`src/rtl/fir_pkg.sv`:
```
// Shared types and sizing for the reconfigurable transposed FIR tap scheduler.
package fir_pkg;

   localparam int NUM_BANK      = 4;
   localparam int TAPS_PER_BANK = 10;
   localparam int MAX_TAPS      = NUM_BANK * TAPS_PER_BANK;
   localparam int DATA_W        = 16;

   // Widths of a global tap index, a bank number and a bank-local address
   localparam int IDX_W  = 6;
   localparam int BANK_W = 3;
   localparam int LOC_W  = 4;

   typedef enum logic [2:0] {
      IDLE,
      UPDATE,
      READ,
      DRAIN,
      DONE
   } state_t;

endpackage

```
`src/rtl/fir_addr_split.sv`:
```
// Splits a global tap index into {bank, bank-local address, in-range flag}.
module fir_addr_split
   import fir_pkg::*;
#(
   parameter int TAPS  = TAPS_PER_BANK,
   parameter int LIMIT = MAX_TAPS
) (
   input  logic [IDX_W-1:0]  idx,
   output logic [BANK_W-1:0] bank,
   output logic [LOC_W-1:0]  localIdx,
   output logic              valid
);

   // Divide-by-TAPS as a compare chain; the highest bank base not above idx wins
   always_comb begin
      bank     = '0;
      localIdx = LOC_W'(idx);
      for (int b = 1; b < (1 << BANK_W); b++) begin
         if (int'(idx) >= b * TAPS) begin
            bank     = BANK_W'(b);
            localIdx = LOC_W'(int'(idx) - b * TAPS);
         end
      end
      valid = int'(idx) < LIMIT;
   end

endmodule

```
`src/rtl/fir_tap_scheduler.sv`:
```
// Coefficient bank router and sweep sequencer for the transposed FIR MAC slices.
module fir_tap_scheduler #(
   parameter int NUM_BANK      = fir_pkg::NUM_BANK,
   parameter int TAPS_PER_BANK = fir_pkg::TAPS_PER_BANK,
   parameter int DATA_W        = fir_pkg::DATA_W
) (
   input  logic                     iClk_12M,
   input  logic                     iRsn,
   input  logic                     iEnSample_300k,
   input  logic                     iCoeffiUpdateFlag,
   input  logic                     iCsnRam,
   input  logic                     iWrnRam,
   input  logic [5:0]               iAddrRam,
   input  logic signed [DATA_W-1:0] iWrDtRam,
   input  logic [5:0]               iNumOfCoeff,
   output logic [NUM_BANK-1:0]      oCsnRam,
   output logic [NUM_BANK-1:0]      oWrnRam,
   output logic [3:0]               oAddrRam [NUM_BANK],
   output logic signed [DATA_W-1:0] oWrDtRam [NUM_BANK],
   output logic [NUM_BANK-1:0]      oEnMul,
   output logic [NUM_BANK-1:0]      oEnAcc,
   output logic                     oEnDelay,
   output logic                     oBusy,
   output logic                     oDone,
   output logic                     oReject
);
   import fir_pkg::*;

   localparam int TapLimit = NUM_BANK * TAPS_PER_BANK;

   state_t                     state, stateNext;
   logic [3:0]                 rdLocal;
   logic [5:0]                 tapCount;
   logic                       hostWr;
   logic [2:0]                 wrBank, cntBank;
   logic [3:0]                 wrLocal, cntLocal;
   logic                       wrValid, cntValid;
   logic                       rejectNext;
   logic [NUM_BANK-1:0]        enMulNext;
   logic                       vld_p1;
   logic [2:0]                 wrBank_p1;
   logic [3:0]                 wrLocal_p1;
   logic signed [DATA_W-1:0]   wrData_p1;
   logic [NUM_BANK-1:0]        enMul_p1;
   logic                       reject_p1;

   // Tap counts above the bank capacity behave as a full filter
   function automatic logic [5:0] satCount(input logic [5:0] n);
      return (int'(n) > TapLimit) ? 6'(TapLimit) : n;
   endfunction

   assign hostWr = !iCsnRam && !iWrnRam;

   fir_addr_split #(.TAPS(TAPS_PER_BANK), .LIMIT(TapLimit)) uWrSplit (
      .idx(iAddrRam), .bank(wrBank), .localIdx(wrLocal), .valid(wrValid)
   );

   // The latched count split the same way gives the bank/local boundary for gating
   fir_addr_split #(.TAPS(TAPS_PER_BANK), .LIMIT(TapLimit)) uCntSplit (
      .idx(tapCount), .bank(cntBank), .localIdx(cntLocal), .valid(cntValid)
   );

   // State register
   always_ff @(posedge iClk_12M) begin
      if (iRsn) state <= IDLE;
      else      state <= stateNext;
   end

   // Next-state logic; an update request during a sweep waits for DONE
   always_comb begin
      stateNext = state;
      case (state)
         IDLE: begin
            if (iCoeffiUpdateFlag)   stateNext = UPDATE;
            else if (iEnSample_300k) stateNext = READ;
         end
         UPDATE:  if (!iCoeffiUpdateFlag) stateNext = IDLE;
         READ:    if (rdLocal == 4'(TAPS_PER_BANK - 1)) stateNext = DRAIN;
         DRAIN:   stateNext = DONE;
         DONE:    stateNext = iCoeffiUpdateFlag ? UPDATE : IDLE;
         default: stateNext = IDLE;
      endcase
   end

   // Sweep address counter and tap-count latch, both loaded on sweep entry
   always_ff @(posedge iClk_12M) begin
      if (iRsn) begin
         rdLocal  <= '0;
         tapCount <= '0;
      end else if (state == IDLE && stateNext == READ) begin
         rdLocal  <= '0;
         tapCount <= satCount(iNumOfCoeff);
      end else if (state == READ) begin
         rdLocal  <= rdLocal + 4'd1;
      end
   end

   // Tap k = b*TAPS_PER_BANK + rdLocal is live only below the latched count
   always_comb begin
      enMulNext = '0;
      for (int b = 0; b < NUM_BANK; b++) begin
         enMulNext[b] = (state == READ) &&
                        (!cntValid || b < int'(cntBank) ||
                         (b == int'(cntBank) && rdLocal < cntLocal));
      end
   end

   assign rejectNext = (hostWr && (state != UPDATE || !wrValid)) ||
                       (iEnSample_300k && (state != IDLE || iCoeffiUpdateFlag));

   // Stage p1 control: enables line up with the one-cycle SRAM read latency
   always_ff @(posedge iClk_12M) begin
      if (iRsn) begin
         enMul_p1  <= '0;
         reject_p1 <= 1'b0;
         vld_p1    <= 1'b0;
      end else begin
         enMul_p1  <= enMulNext;
         reject_p1 <= rejectNext;
         vld_p1    <= hostWr && (state == UPDATE) && wrValid;
      end
   end

   // Stage p1 data: host write fields, qualified downstream by vld_p1
   always_ff @(posedge iClk_12M) begin
      wrBank_p1  <= wrBank;
      wrLocal_p1 <= wrLocal;
      wrData_p1  <= iWrDtRam;
   end

   // Bank ports: a sweep reads every bank in lockstep, else only the addressed bank is written
   always_comb begin
      oCsnRam = '1;
      oWrnRam = '1;
      for (int b = 0; b < NUM_BANK; b++) begin
         oAddrRam[b] = '0;
         oWrDtRam[b] = '0;
      end
      if (state == READ) begin
         oCsnRam = '0;
         for (int b = 0; b < NUM_BANK; b++) oAddrRam[b] = rdLocal;
      end else if (vld_p1) begin
         for (int b = 0; b < NUM_BANK; b++) begin
            if (int'(wrBank_p1) == b) begin
               oCsnRam[b]  = 1'b0;
               oWrnRam[b]  = 1'b0;
               oAddrRam[b] = wrLocal_p1;
               oWrDtRam[b] = wrData_p1;
            end
         end
      end
   end

   assign oEnMul   = enMul_p1;
   assign oEnAcc   = {NUM_BANK{state == DONE}};
   assign oEnDelay = (state == DONE);
   assign oDone    = (state == DONE);
   assign oBusy    = (state == READ) || (state == DRAIN) || (state == DONE);
   assign oReject  = reject_p1;

endmodule

```
`config.mk`:
```
export PLATFORM = asap7
export DESIGN_NAME = fir_tap_scheduler
export DESIGN_NICKNAME = d
export VERILOG_FILES = /design/src/rtl/fir_pkg.sv /design/src/rtl/fir_addr_split.sv /design/src/rtl/fir_tap_scheduler.sv
export SDC_FILE = /design/constraint.sdc
export NUM_CORES = 1
export LEC_CHECK = 0
export BUFFER_PORTS_ARGS = -buffer_cell BUFx2_ASAP7_75t_R
export CAP_MARGIN = 20
export CORE_UTILIZATION = 40
export CORNER = TC
export DETAILED_ROUTE_END_ITERATION = 6
export PLACE_DENSITY = 0.72
export SLEW_MARGIN = 20
export SYNTH_ARGS = -nofsm -noshare
export SYNTH_HDL_FRONTEND = slang
export SYNTH_SLANG_ARGS = --single-unit
```
`constraint.sdc`:
```
# times in ps, capacitances in fF
create_clock -name iClk_12M -period 311 [get_ports iClk_12M]
set_clock_uncertainty 20 [all_clocks]
set_input_delay 15.55 -clock iClk_12M [delete_from_list [all_inputs] [get_ports iClk_12M]]
set_output_delay 15.55 -clock iClk_12M [all_outputs]
set_load 2 [all_outputs]
```
# Word-level counts from Yosys, hierarchy flattened

Index checks and enable logic that the tools add are counted.

Add/sub/neg operators: 13
Magnitude comparators: 20
Equality and inequality tests: 13
Mux-type cells: 49
Reductions and logical operators: 37

Operators by type and width:

| kind                | number |
|---|---|
| $mux 64             | 2 |
| $mux 16             | 6 |
| $mux 4              | 19 |
| $ge 6x6->1 const B  | 6 |
| $sub 4x4->4 const B | 8 |
| $ge 6x5->1 const B  | 4 |
| $mux 3              | 7 |
| $pmux 3 s5          | 1 |
| $logic_and 1x1->1   | 14 |
| $logic_or 1x1->1    | 13 |
| $eq 3x2->1 const B  | 4 |
| $ge 6x4->1 const B  | 2 |
| $lt 6x6->1 const B  | 2 |
| $mux 2              | 6 |
| $eq 3x3->1 const B  | 3 |
| $logic_not 3->1     | 3 |
| $sub 4x2->4 const B | 2 |
| $sub 4x3->4 const B | 2 |
| $mux 1              | 7 |
| $eq 3x3->1 const A  | 2 |
| $gt 6x6->1 const B  | 1 |
| $lt 1x3->1 const A  | 2 |
| $lt 2x3->1 const A  | 2 |
| $mux 6              | 1 |
| 10 further kinds    | 13 |

Register bits after elaboration: 42
Bits of input ports: 34
Output and inout port bits: 100
Word-level logic and storage cells: 142

# Logic depth before layout (Yosys ltp)

Gate-level depths: netlist (run 1).

Word-level depth: 11
Depth in mapped cells: 8
Gate-level depth less buffers: 7

# By module

A second synthesis (run 1) with hierarchy kept.

Cells, all modules: 336
Area, all modules: 40.474 um^2

Modules (own cells, without submodules):

| module            | times used | cells an instance | area each (um^2) | sequential area each (um^2) |
|---|---|---|---|---|
| fir_tap_scheduler | 1          | 248               | 30.385           | 12.247 |
| fir_addr_split    | 2          | 44                | 5.045            | 0.000 |

# Worst setup path after synthesis (run 1)

No wires, ideal clock.

Kind: reg2reg
From: register tapCount[5]
To: register enMul_p1[2], in the netlist oEnMul[2]
Library setup time: 20.1 ps
Data arrival time: 271.2 ps
Required time: 270.9 ps
Slack: -0.3 ps
Cell stages (with the launch flop): 9
Path buffers: 1
Period minus slack after synthesis: 311.3 ps
Path through: DFFHQNx1 -> INVx1 -> BUFx3 -> OR3x1 -> AOI211x1 -> OA31x2 -> OA31x2 -> OA22x2 -> OA211x2

Cells in the longest elaborated chain, start to end: 11
Elaborated cells between the ends (all ways): 27
Classes of those cells: order compare: 9; eq/ne: 1; mux: 12; reduce/logical: 5

Ends and longest elaborated chain:

| item                                                  | RTL line                                           | source |
|---|---|---|
| start, declared                                       | fir_tap_scheduler.sv:33                            | `logic [5:0] tapCount;` |
| start signal, assigned                                | fir_tap_scheduler.sv:92                            | `tapCount <= satCount(iNumOfCoeff);` |
| $ge 6x4->1                                            | fir_addr_split.sv:19                               | `if (int'(idx) >= b * TAPS) begin` |
| $mux 4 or $mux 1 (tied branches)                      | fir_addr_split.sv:19                               |  |
| $mux 4 or $mux 2 (tied branches) (2 in series)        | fir_addr_split.sv:19                               |  |
| $mux 4 or $mux 3 (tied branches) (3 in series)        | fir_addr_split.sv:19                               |  |
| $lt 4x4->1, or another cell as far along              | fir_tap_scheduler.sv:104                           | `(b == int'(cntBank) && rdLocal < cntLocal));` |
| $logic_and 1x1->1 or $logic_or 1x1->1 (tied branches) | fir_tap_scheduler.sv:104, fir_tap_scheduler.sv:103 |  |
| $logic_or 1x1->1 (*)                                  | fir_tap_scheduler.sv:103                           | `(!cntValid \|\| b < int'(cntBank) \|\|` |
| $logic_and 1x1->1 (*)                                 | fir_tap_scheduler.sv:102                           | `enMulNext[b] = (state == READ) &&` |
| end signal, assigned                                  | fir_tap_scheduler.sv:118                           | `enMul_p1 <= enMulNext;` |
| end, declared                                         | fir_tap_scheduler.sv:44                            | `logic [NUM_BANK-1:0] enMul_p1;` |

Mark *: on every way between the ends. The rest lies on a longest branch, timed or not.
A chain may end at the register's enable or synchronous reset.

==> results of run 1 <==
registers in the layout, indices dropped and copies added (netlist names):
name,count
oEnMul,4
oReject,1
rdLocal,4
state,3
tapCount,6
vld_p1,1
wrBank_p1,3
wrData_p1,16
wrLocal_p1,4
area by class of cell:
cell class	count	area, sq um
Timing Repair Buffer	287	23.5
Sequential cell	42	12.3
Multi-Input combinational cell	221	22.3
Inverter	38	1.82
Fill cell	506	31.8
Clock buffer	8	1.12
Tap cell	72	2.10
critical path, stage by stage (launching register included):
cell and delay (ps):
DFFHQNx1 71, NAND2x2 25, NOR2x2 21, OR3x2 47, BUFx10 30, OAI21x1 14
BUFx3 24
logic make-up (layout without fill, tap and decap cells):
group           Yosys count  in the layout
compound gates           69             69
xor+xnor                  4              4
fa+ha+maj                 4              4
buf+inv                  66            333
flops                    42             42
simple gates            144            144
stage by stage:
step	cells	util
detailed placement	519	0.517
floorplan	329	-
finish	668	0.665
global placement	519	0.517
CTS	639	0.632
global route	668	0.665
synthesized netlist by cell type (2+ instances only):
master,instances,area (sq um)
OR3x1,20,1.75
AND3x1,14,1.22
DFFHQNx1,42,12.2
INVx1,36,1.57
MAJx2,4,0.525
OA31x2,4,0.875
BUFx2,24,1.75
AND4x1,2,0.204
OA21x2,13,1.33
AOI211x1,2,0.350
OA211x2,9,1.05
AOI21x1,3,0.350
OR2x2,2,0.175
NOR2x1,68,5.95
XNOR2x2,3,0.481
OA22x2,2,0.292
AO21x1,15,1.31
OAI21x1,12,1.40
OR4x1,6,0.612
NAND2x1,13,1.14
AND2x2,17,1.49
AO32x1,5,0.583
power by group:
group,internal [mW],switching (mW),leakage (nW)
clock,0.0674,0.0557,1.50
sequential,0.165,0.0115,9.59
combinational,0.0597,0.0419,60.6
total,0.292,0.109,71.7
worst paths after layout:
kind                                               start                 endpoint  slack (ps)  depth (start not counted)
worst max-delay path                 state[0]$_SDFF_PP0_              oAddrRam[1]         -15                          6
worst min-delay path                             iWrnRam        vld_p1$_SDFF_PP0_           2                          6
worst max register to register  tapCount[5]$_SDFFE_PP0P_     oEnMul[1]$_SDFF_PP0_           4                          8
worst min register to register   rdLocal[0]$_SDFFE_PP0P_  rdLocal[0]$_SDFFE_PP0P_          52                          2
metal layers:
metal,global-route usage,wire (um),vias to the layer above
M6,0,0,0
M5,0.0361,68,0
M4,0.0308,92,90
M2,0.166,365,1996
M7,0,0,-
M1,-,-,1612
M3,0.196,571,219
what timing repair did:
action | CTS | global route
resized for setup | 90 | 25
setup endpoints to repair | 86 | 88
hold buffers | 108 | 21
pin swaps | 1 | 14
endpoints found under the hold margin | 34 | 9
cloned | 0 | 4
setup buffers | 4 | 4
==> qor.yml, run 1 <==
floorplanning:
  initial_utilization: 0.405
  die-area_sq_um: 139
  die_w_um: 11.8
  ioPinCount: 134
  rows: 36
  dieHeight_um: 11.8
  core_sq_um: 95.0
outcome:
  violations: "setup timing"
  outcome: "finished, violations left"
grt:
  overflow: 0
  grt_pass1_wl_um: 1600
  grt_max_degree: 20
  grt_pass1_vias: 3665
  grtUsageTotal: 0.0881
synthesis:
  synth-compound-area-share: 0.210
  synth_comb_area_leader: "simple AND/OR/NAND/NOR gates"
  yosys.area_share.simple: 0.333
  yosysUniqueCellTypes: 35
  synthXorXnorAreaFrac: 0.0167
  async_flop_share: 0
  synth-adder-area-share: 0.0136
  netlist_instances: 329
  synth_nets: 363
  netlist_area_sq_um: 38.5
  ys_ff_latch: 42
  yosys_warnings: 1
  synth_ff_type: "DFFHQNx1"
  synth.avg_cell_area_sq_um: 0.117
  yosysSeqAreaShare: 0.318
cts:
  clock-root-buffer: "BUFx2"
  clock_latency_ps: 56
  cts_max_level: 2
  cts_buffers: 5
  cts_max_path_buffers: 2
  cts.sinks: 42
  cts_tree: "done"
  clkTransAtPathRegs_ps: 40
power_and_ir_drop:
  leakagePower_nw: 71.7
  p_per_area_mw_per_mm2: 6350
  p_total_mw: 0.401
  ir_drop_mv: 2.62
sta:
  setup_slack_ps: -14.6
  final.period_utilization: 1.05
  finalMaxSlewViolations: 0
  clock.fmax_ghz: 3.07
  worst_pin_slew_ps: 70.4
  tns_ps: -531
  hold_ws_ps: 1.58
  setup-violations-final: 80
  min_period_ps: 326
  slew_headroom: 0.780
  grt_setup_unrepaired: "true"
  hold_violations: 0
worst_setup_path:
  cp_max_fo: 7
  cp_data_required_time_ps: 275
  criticalPathCategory: "flip-flop to primary output"
  cp-end-kind: "primary output"
  critPathArrivalTime_ps: 290
  start_kind: "flip-flop"
placed_design:
  place_congestion: 0.544
  post-place-ws_ps: -0.253
  placement.io_buffers: 133
  dpl.hpwl_um: 720
  place_area_sq_um: 49.1
cells_and_area:
  fin_nets: 629
  final_cell_mix: "188 x BUFx2, 88 x BUFx3, 66 x NOR2x1"
  final_common_cell: "BUFx2"
  final_area_sq_um: 63.2
  diodes: 0
  layout-drive-gt1-share: 0.604
  synthToLayoutAreaGrowth_pct: 64.1
detailed_routing:
  wirelength_um: 1100
  drc: 0
  antenna_left: 0
  wl_per_cell_um: 1.64
  vias_per_cell: 5.86
  vias: 3917
  drt_first_pass_iters: 3
  drt-initial-drc-count: 61
hold_path:
  hp-class: "primary input to flip-flop"
job:
  maxCapViolCount: 0
Note: power is estimated with default switching activity, not from simulation.
==> run 2: changes to the inputs <==
- SKIP_LAST_GASP: not set -> 1
==> run 2 against run 1 <==
The run still ends with setup timing unresolved. Non-clock buffer count is 4 lower. Flip-flop and latch count stayed put. Via count is 1.2% lower. Sequential share of layout area is 0.58 points higher. Sequential power hardly changed. Critical path depth stayed put. Wire length is 4.7% lower. Global-route usage is 0.11 points lower. Fmax is 0.65% higher. Cell count is 0.60% lower. Largest cell class is now multi-input gates. Largest power group unchanged.
==> qor.yml, run 2 (synthesis results as in run 1) <==
cts:
  cts_max_level: 2  # unchanged
  cts.sinks: 42  # unchanged
  clock-root-buffer: "BUFx2"  # unchanged
  cts_buffers: 5  # unchanged
  clock_latency_ps: 56  # about the same
  cts_tree: "done"  # unchanged
  cts_max_path_buffers: 2  # unchanged
  clkTransAtPathRegs_ps: 40  # about the same
cells_and_area:
  diodes: 0  # unchanged
  final_cell_count_no_fill: 664  # was 668
  fin_nets: 625  # was 629
  layout-drive-gt1-share: 0.598  # was 0.604
  top_regs: "wrData_p1: 16 flops, tapCount: 6 flops"  # unchanged
  final_cell_mix: "262 x BUFx2, 67 x NOR2x1, 40 x DFFHQNx1"  # was 188 x BUFx2, 88 x BUFx3, 66 x NOR2x1
  largest_reg_flops: 16  # unchanged
  synthToLayoutAreaGrowth_pct: 59.4  # was 64.1%
  final_common_cell: "BUFx2"  # unchanged
  largest_register: "wrData_p1"  # unchanged
grt:
  grt_max_degree: 20  # unchanged
  grtUsageTotal: 0.0870  # was 0.0881
  grt_pass1_vias: 3672  # was 3665
  grt_pass1_wl_um: 1590  # was 1600 um
  overflow: 0  # unchanged
detailed_routing:
  wl_m2_um: 349  # was 365 um
  m4_length_um: 79  # was 92 um
  drt_first_pass_iters: 3  # unchanged
  vias_per_cell: 5.83  # was 5.86
  wirelength_um: 1050  # was 1100 um
  vias: 3870  # was 3917
  drt-initial-drc-count: 76  # was 61
  antenna_left: 0  # unchanged
  route.m3.wl_um: 550  # was 571 um
  drc: 0  # unchanged
  wl_per_cell_um: 1.57  # was 1.64 um
  maxUsedRoutingLayer: "M5"  # unchanged
placed_design:
  placement.io_buffers: 133  # unchanged
  dpl.hpwl_um: 720  # unchanged
  place_congestion: 0.544  # unchanged
  place_inst: 519  # unchanged
worst_setup_path:
  slowest_delay_ps: 71  # about the same
  cp-end-kind: "primary output"  # unchanged
  cp_data_required_time_ps: 275  # about the same
  start_kind: "flip-flop"  # unchanged
  cp_max_fo: 19  # was 7
  criticalPathCategory: "flip-flop to primary output"  # unchanged
  critPathBufInv: 2  # unchanged
  cp_slowest_cell: "DFFHQNx1"  # unchanged
  cp_cell_sequence: "NAND2x2, NOR2x2, OR3x1, BUFx6f, OAI21x1, BUFx2"  # was NAND2x2, NOR2x2, OR3x2, BUFx10, OAI21x1, BUFx3
  critPathArrivalTime_ps: 288  # was 290 ps
  crit_family: "simple AND/OR/NAND/NOR gates"  # unchanged
power_and_ir_drop:
  leakagePower_nw: 64.8  # was 71.7 nW
  p_per_area_mw_per_mm2: 6510  # was 6350 mW/mm^2
  ir_drop_mv: 2.82  # was 2.62 mV
sta:
  final.period_utilization: 1.04  # was 1.05
  hold_violations: 0  # unchanged
  setup_slack_ps: -12.5  # was -14.6 ps
  min_period_ps: 323  # was 326 ps
  worst_pin_slew_ps: 70.9  # was 70.4 ps
  finalMaxSlewViolations: 0  # unchanged
  setup-violations-final: 78  # was 80
  slew_headroom: 0.778  # was 0.780
  clock.fmax_ghz: 3.09  # was 3.07 GHz
  grt_setup_unrepaired: "true"  # unchanged
  hold_ws_ps: 1.96  # was 1.58 ps
floorplanning:
  die_w_um: 11.8  # unchanged
  dieHeight_um: 11.8  # unchanged
  initial_utilization: 0.405  # unchanged
  rows: 36  # unchanged
  core_sq_um: 95.0  # unchanged
  die-area_sq_um: 139  # unchanged
  ioPinCount: 134  # unchanged
job:
  maxCapViolCount: 0  # unchanged
outcome:
  violations: "setup timing"  # unchanged
  outcome: "finished, violations left"  # unchanged
hold_path:
  hp-class: "primary input to flip-flop"  # unchanged
run 2: changes by cell type in the layout (fill, tap and decap cells not counted), moves of 2 or more:
cell    before  now
BUFx3       88   16
BUFx6f       9    7
BUFx2      188  262
BUFx4f       4    1
run 2: final cells by class:
type | instances | area [sq um]
fillers | 489 | 33.7
multi-input cells | 221 | 22.2
repair buffers | 283 | 21.8
flip-flops and latches | 42 | 12.3
inverters | 38 | 1.82
well taps | 72 | 2.10
clock buffers | 8 | 1.12
run 2: metal layers:
metal,global-route usage,up-vias
M5,0.0352,0
M7,0,-
M6,0,0
M1,-,1604
M3,0.191,210
M2,0.165,1967
M4,0.0326,89
run 2: final timing paths:
check	from	to	slack [ps]	cells after the start
setup / recovery	state[0]$_SDFF_PP0_	oAddrRam[12]	-12	6
hold / removal	iWrnRam	vld_p1$_SDFF_PP0_	2	6
setup reg to reg	tapCount[5]$_SDFFE_PP0P_	oEnMul[1]$_SDFF_PP0_	4	8
hold reg to reg	rdLocal[0]$_SDFFE_PP0P_	rdLocal[0]$_SDFFE_PP0P_	52	2
run 2: tightest hold or removal path, stage by stage:
cell,delay (ps)
BUFx2,13
BUFx2,17
OR4x1,15
BUFx2,16
INVx1,6
BUFx2,17
run 2: repair_timing:
action	in CTS	in global routing
resized for setup	18	12
hold buffers	108	21
endpoints found under the hold margin	34	9
endpoints found under the setup margin	86	88
setup buffers	4	4
pin swaps	1	11
run 2: report_power, final:
part,switching [mW],internal [mW],total [mW]
sequential,0.0115,0.165,0.176
clock,0.0550,0.0674,0.122
combinational,0.0417,0.0593,0.101
total,0.108,0.291,0.400
run 2: metrics by stage:
stage               utilization  setup slack [ps]  cell area (sq um)  power, mW  setup TNS [ps]
global placement          0.517              1.73               49.1      0.251               0
detailed placement        0.517            -0.253               49.1      0.251          -0.425
finish                    0.646             -12.5               61.3      0.400            -458
global route              0.646             -24.8               61.3      0.410           -1589
floorplan                     -             0.282               38.5      0.235               0
CTS                       0.621             -9.45               59.0      0.393            -299
==> run 3: changes to the inputs <==
- CORE_UTILIZATION: 40 -> 44
- PLACE_DENSITY: 0.72 -> 0.78
==> run 3 against run 2 <==
The flow still finishes with violations (setup timing). Largest cell class unchanged. Worst setup slack lost 1.1 ps. Cell area grew 2.9%. Critical endpoint is now oAddrRam[5]. Die area shrank 7.6%. Global-route usage grew 1.9 points. Total power grew 0.69%.
==> qor.yml, run 3 (synthesis results as in run 1) <==
outcome:
  outcome: "finished, violations left"  # unchanged
  violations: "setup timing"  # unchanged
detailed_routing:
  antenna_left: 0  # unchanged
  wl_per_cell_um: 1.81  # was 1.57 um
  drt_first_pass_iters: 4  # was 3
  drc: 0  # unchanged
  vias: 4003  # was 3870
  wirelength_um: 1190  # was 1050 um
  vias_per_cell: 6.09  # was 5.83
  drt-initial-drc-count: 87  # was 76
job:
  maxCapViolCount: 0  # unchanged
sta:
  hold_violations: 0  # unchanged
  min_period_ps: 325  # was 323 ps
  worst_pin_slew_ps: 72.1  # was 70.9 ps
  clock.fmax_ghz: 3.08  # was 3.09 GHz
  slew_headroom: 0.775  # was 0.778
  finalMaxSlewViolations: 0  # unchanged
  setup_slack_ps: -13.6  # was -12.5 ps
  grt_setup_unrepaired: "true"  # unchanged
  tns_ps: -659  # was -458 ps
  setup-violations-final: 82  # was 78
  hold_ws_ps: 2.26  # was 1.96 ps
  final.period_utilization: 1.04  # about the same
cts:
  clock-root-buffer: "BUFx2"  # unchanged
  cts_max_level: 2  # unchanged
  cts_tree: "done"  # unchanged
  cts.sinks: 42  # unchanged
  clkTransAtPathRegs_ps: 42  # was 40 ps
  cts_max_path_buffers: 2  # unchanged
  clock_latency_ps: 56  # about the same
  cts_buffers: 5  # unchanged
worst_setup_path:
  cp_data_required_time_ps: 275  # about the same
  start_kind: "flip-flop"  # unchanged
  cp_max_fo: 8  # was 19
  cp-end-kind: "primary output"  # unchanged
  criticalPathCategory: "flip-flop to primary output"  # unchanged
  critPathArrivalTime_ps: 289  # was 288 ps
floorplanning:
  die_w_um: 11.4  # was 11.8 um
  initial_utilization: 0.451  # was 0.405
  core_sq_um: 85.3  # was 95.0 sq um
  ioPinCount: 134  # unchanged
  die-area_sq_um: 129  # was 139 sq um
  dieHeight_um: 11.4  # was 11.8 um
  rows: 34  # was 36
grt:
  overflow: 0  # unchanged
  grt_pass1_wl_um: 1740  # was 1590 um
  grt_pass1_vias: 3856  # was 3672
  grtUsageTotal: 0.106  # was 0.0870
  grt_max_degree: 20  # unchanged
cells_and_area:
  final_common_cell: "BUFx2"  # unchanged
  fin_nets: 622  # was 625
  layout-drive-gt1-share: 0.615  # was 0.598
  largest_register: "wrData_p1"  # unchanged
  final_cell_mix: "224 x BUFx2, 58 x NOR2x1, 41 x DFFHQNx1"  # was 262 x BUFx2, 67 x NOR2x1, 40 x DFFHQNx1
  largest_reg_flops: 16  # unchanged
  finish.utilization: 0.740  # was 0.646
  fillers: 380  # was 489
  diodes: 0  # unchanged
  top_regs: "wrData_p1: 16 flops, tapCount: 6 flops"  # unchanged
  synthToLayoutAreaGrowth_pct: 64.0  # was 59.4%
placed_design:
  post-place-ws_ps: -0.478  # was -0.253 ps
  placement.io_buffers: 133  # unchanged
  place_congestion: 0.541  # was 0.544
  dpl.hpwl_um: 739  # was 720 um
power_and_ir_drop:
  p_per_area_mw_per_mm2: 6370  # was 6510 mW/mm^2
  leakagePower_nw: 71.5  # was 64.8 nW
  ir_drop_mv: 3.36  # was 2.82 mV
hold_path:
  hp-class: "primary input to flip-flop"  # unchanged
-- run 3: changes by cell type in the layout (fill, tap and decap cells not counted), moves of 9 or more --
cell | previous run | this run
BUFx6f | 7 | 23
NOR2x2 | 1 | 10
NOR2x1 | 67 | 58
BUFx3 | 16 | 34
BUFx2 | 262 | 224
-- run 3: per-stage QoR --
| step | instances | cell area [sq um] | power, mW |
|---|---|---|---|
| 4_1_cts | 638 | 59.5 | 0.392 |
| 6_report | 657 | 63.1 | 0.402 |
| 5_1_grt | 657 | 63.1 | 0.412 |
| 3_3_place_gp | 517 | 49.2 | 0.251 |
| 3_5_place_dp | 517 | 49.2 | 0.252 |
| 2_1_floorplan | 329 | 38.5 | 0.235 |
-- run 3: worst paths after layout --
| path | end | depth (start not counted) | slack, ps | start |
|---|---|---|---|---|
| hold / removal | vld_p1$_SDFF_PP0_ | 6 | 2 | iWrnRam |
| setup reg to reg | oEnMul[1]$_SDFF_PP0_ | 7 | -9 | tapCount[1]$_SDFFE_PP0P_ |
| hold reg to reg | rdLocal[0]$_SDFFE_PP0P_ | 2 | 51 | rdLocal[0]$_SDFFE_PP0P_ |
| setup / recovery | oAddrRam[5] | 6 | -14 | state[0]$_SDFF_PP0_ |
-- run 3: timing repair --
item                                    CTS  global route
setup buffers                             3            10
hold buffers                            107             7
endpoints found under the setup margin   86            88
gates resized for setup                  44            45
cloned                                    3             2
pin swaps                                 2             7
hold endpoints to repair                 34             5
-- run 3: final cells by class --
class                   count  area [sq um]  share of cell area
multi-input cells         221          23.0               0.364
flip-flops and latches     42          12.3               0.194
inverters                  38          1.82              0.0289
repair buffers            280          22.9               0.363
well taps                  68          1.98              0.0314
clock buffers               8          1.12              0.0178
-- run 3: where the power goes --
part           switching [mW]  internal (mW)  total [mW]
clock network          0.0545         0.0674       0.122
logic                  0.0434         0.0598       0.103
registers              0.0124          0.165       0.177
-- run 3: critical path: stages (launching register included) --
cell      delay [ps]
DFFHQNx1          71
NAND2x2           24
NOR2x2            22
OR3x2             51
BUFx6f            27
OAI21x1           13
BUFx3             24
-- run 3: layer usage --
metal | GRT usage | wire length (um) | share of wire
M2 | 0.199 | 370 | 0.31
M5 | 0.0457 | 74 | 0.062
M4 | 0.0240 | 95 | 0.080
M6 | 0 | 0 | 0
M7 | 0 | 0 | 0
M3 | 0.245 | 650 | 0.55
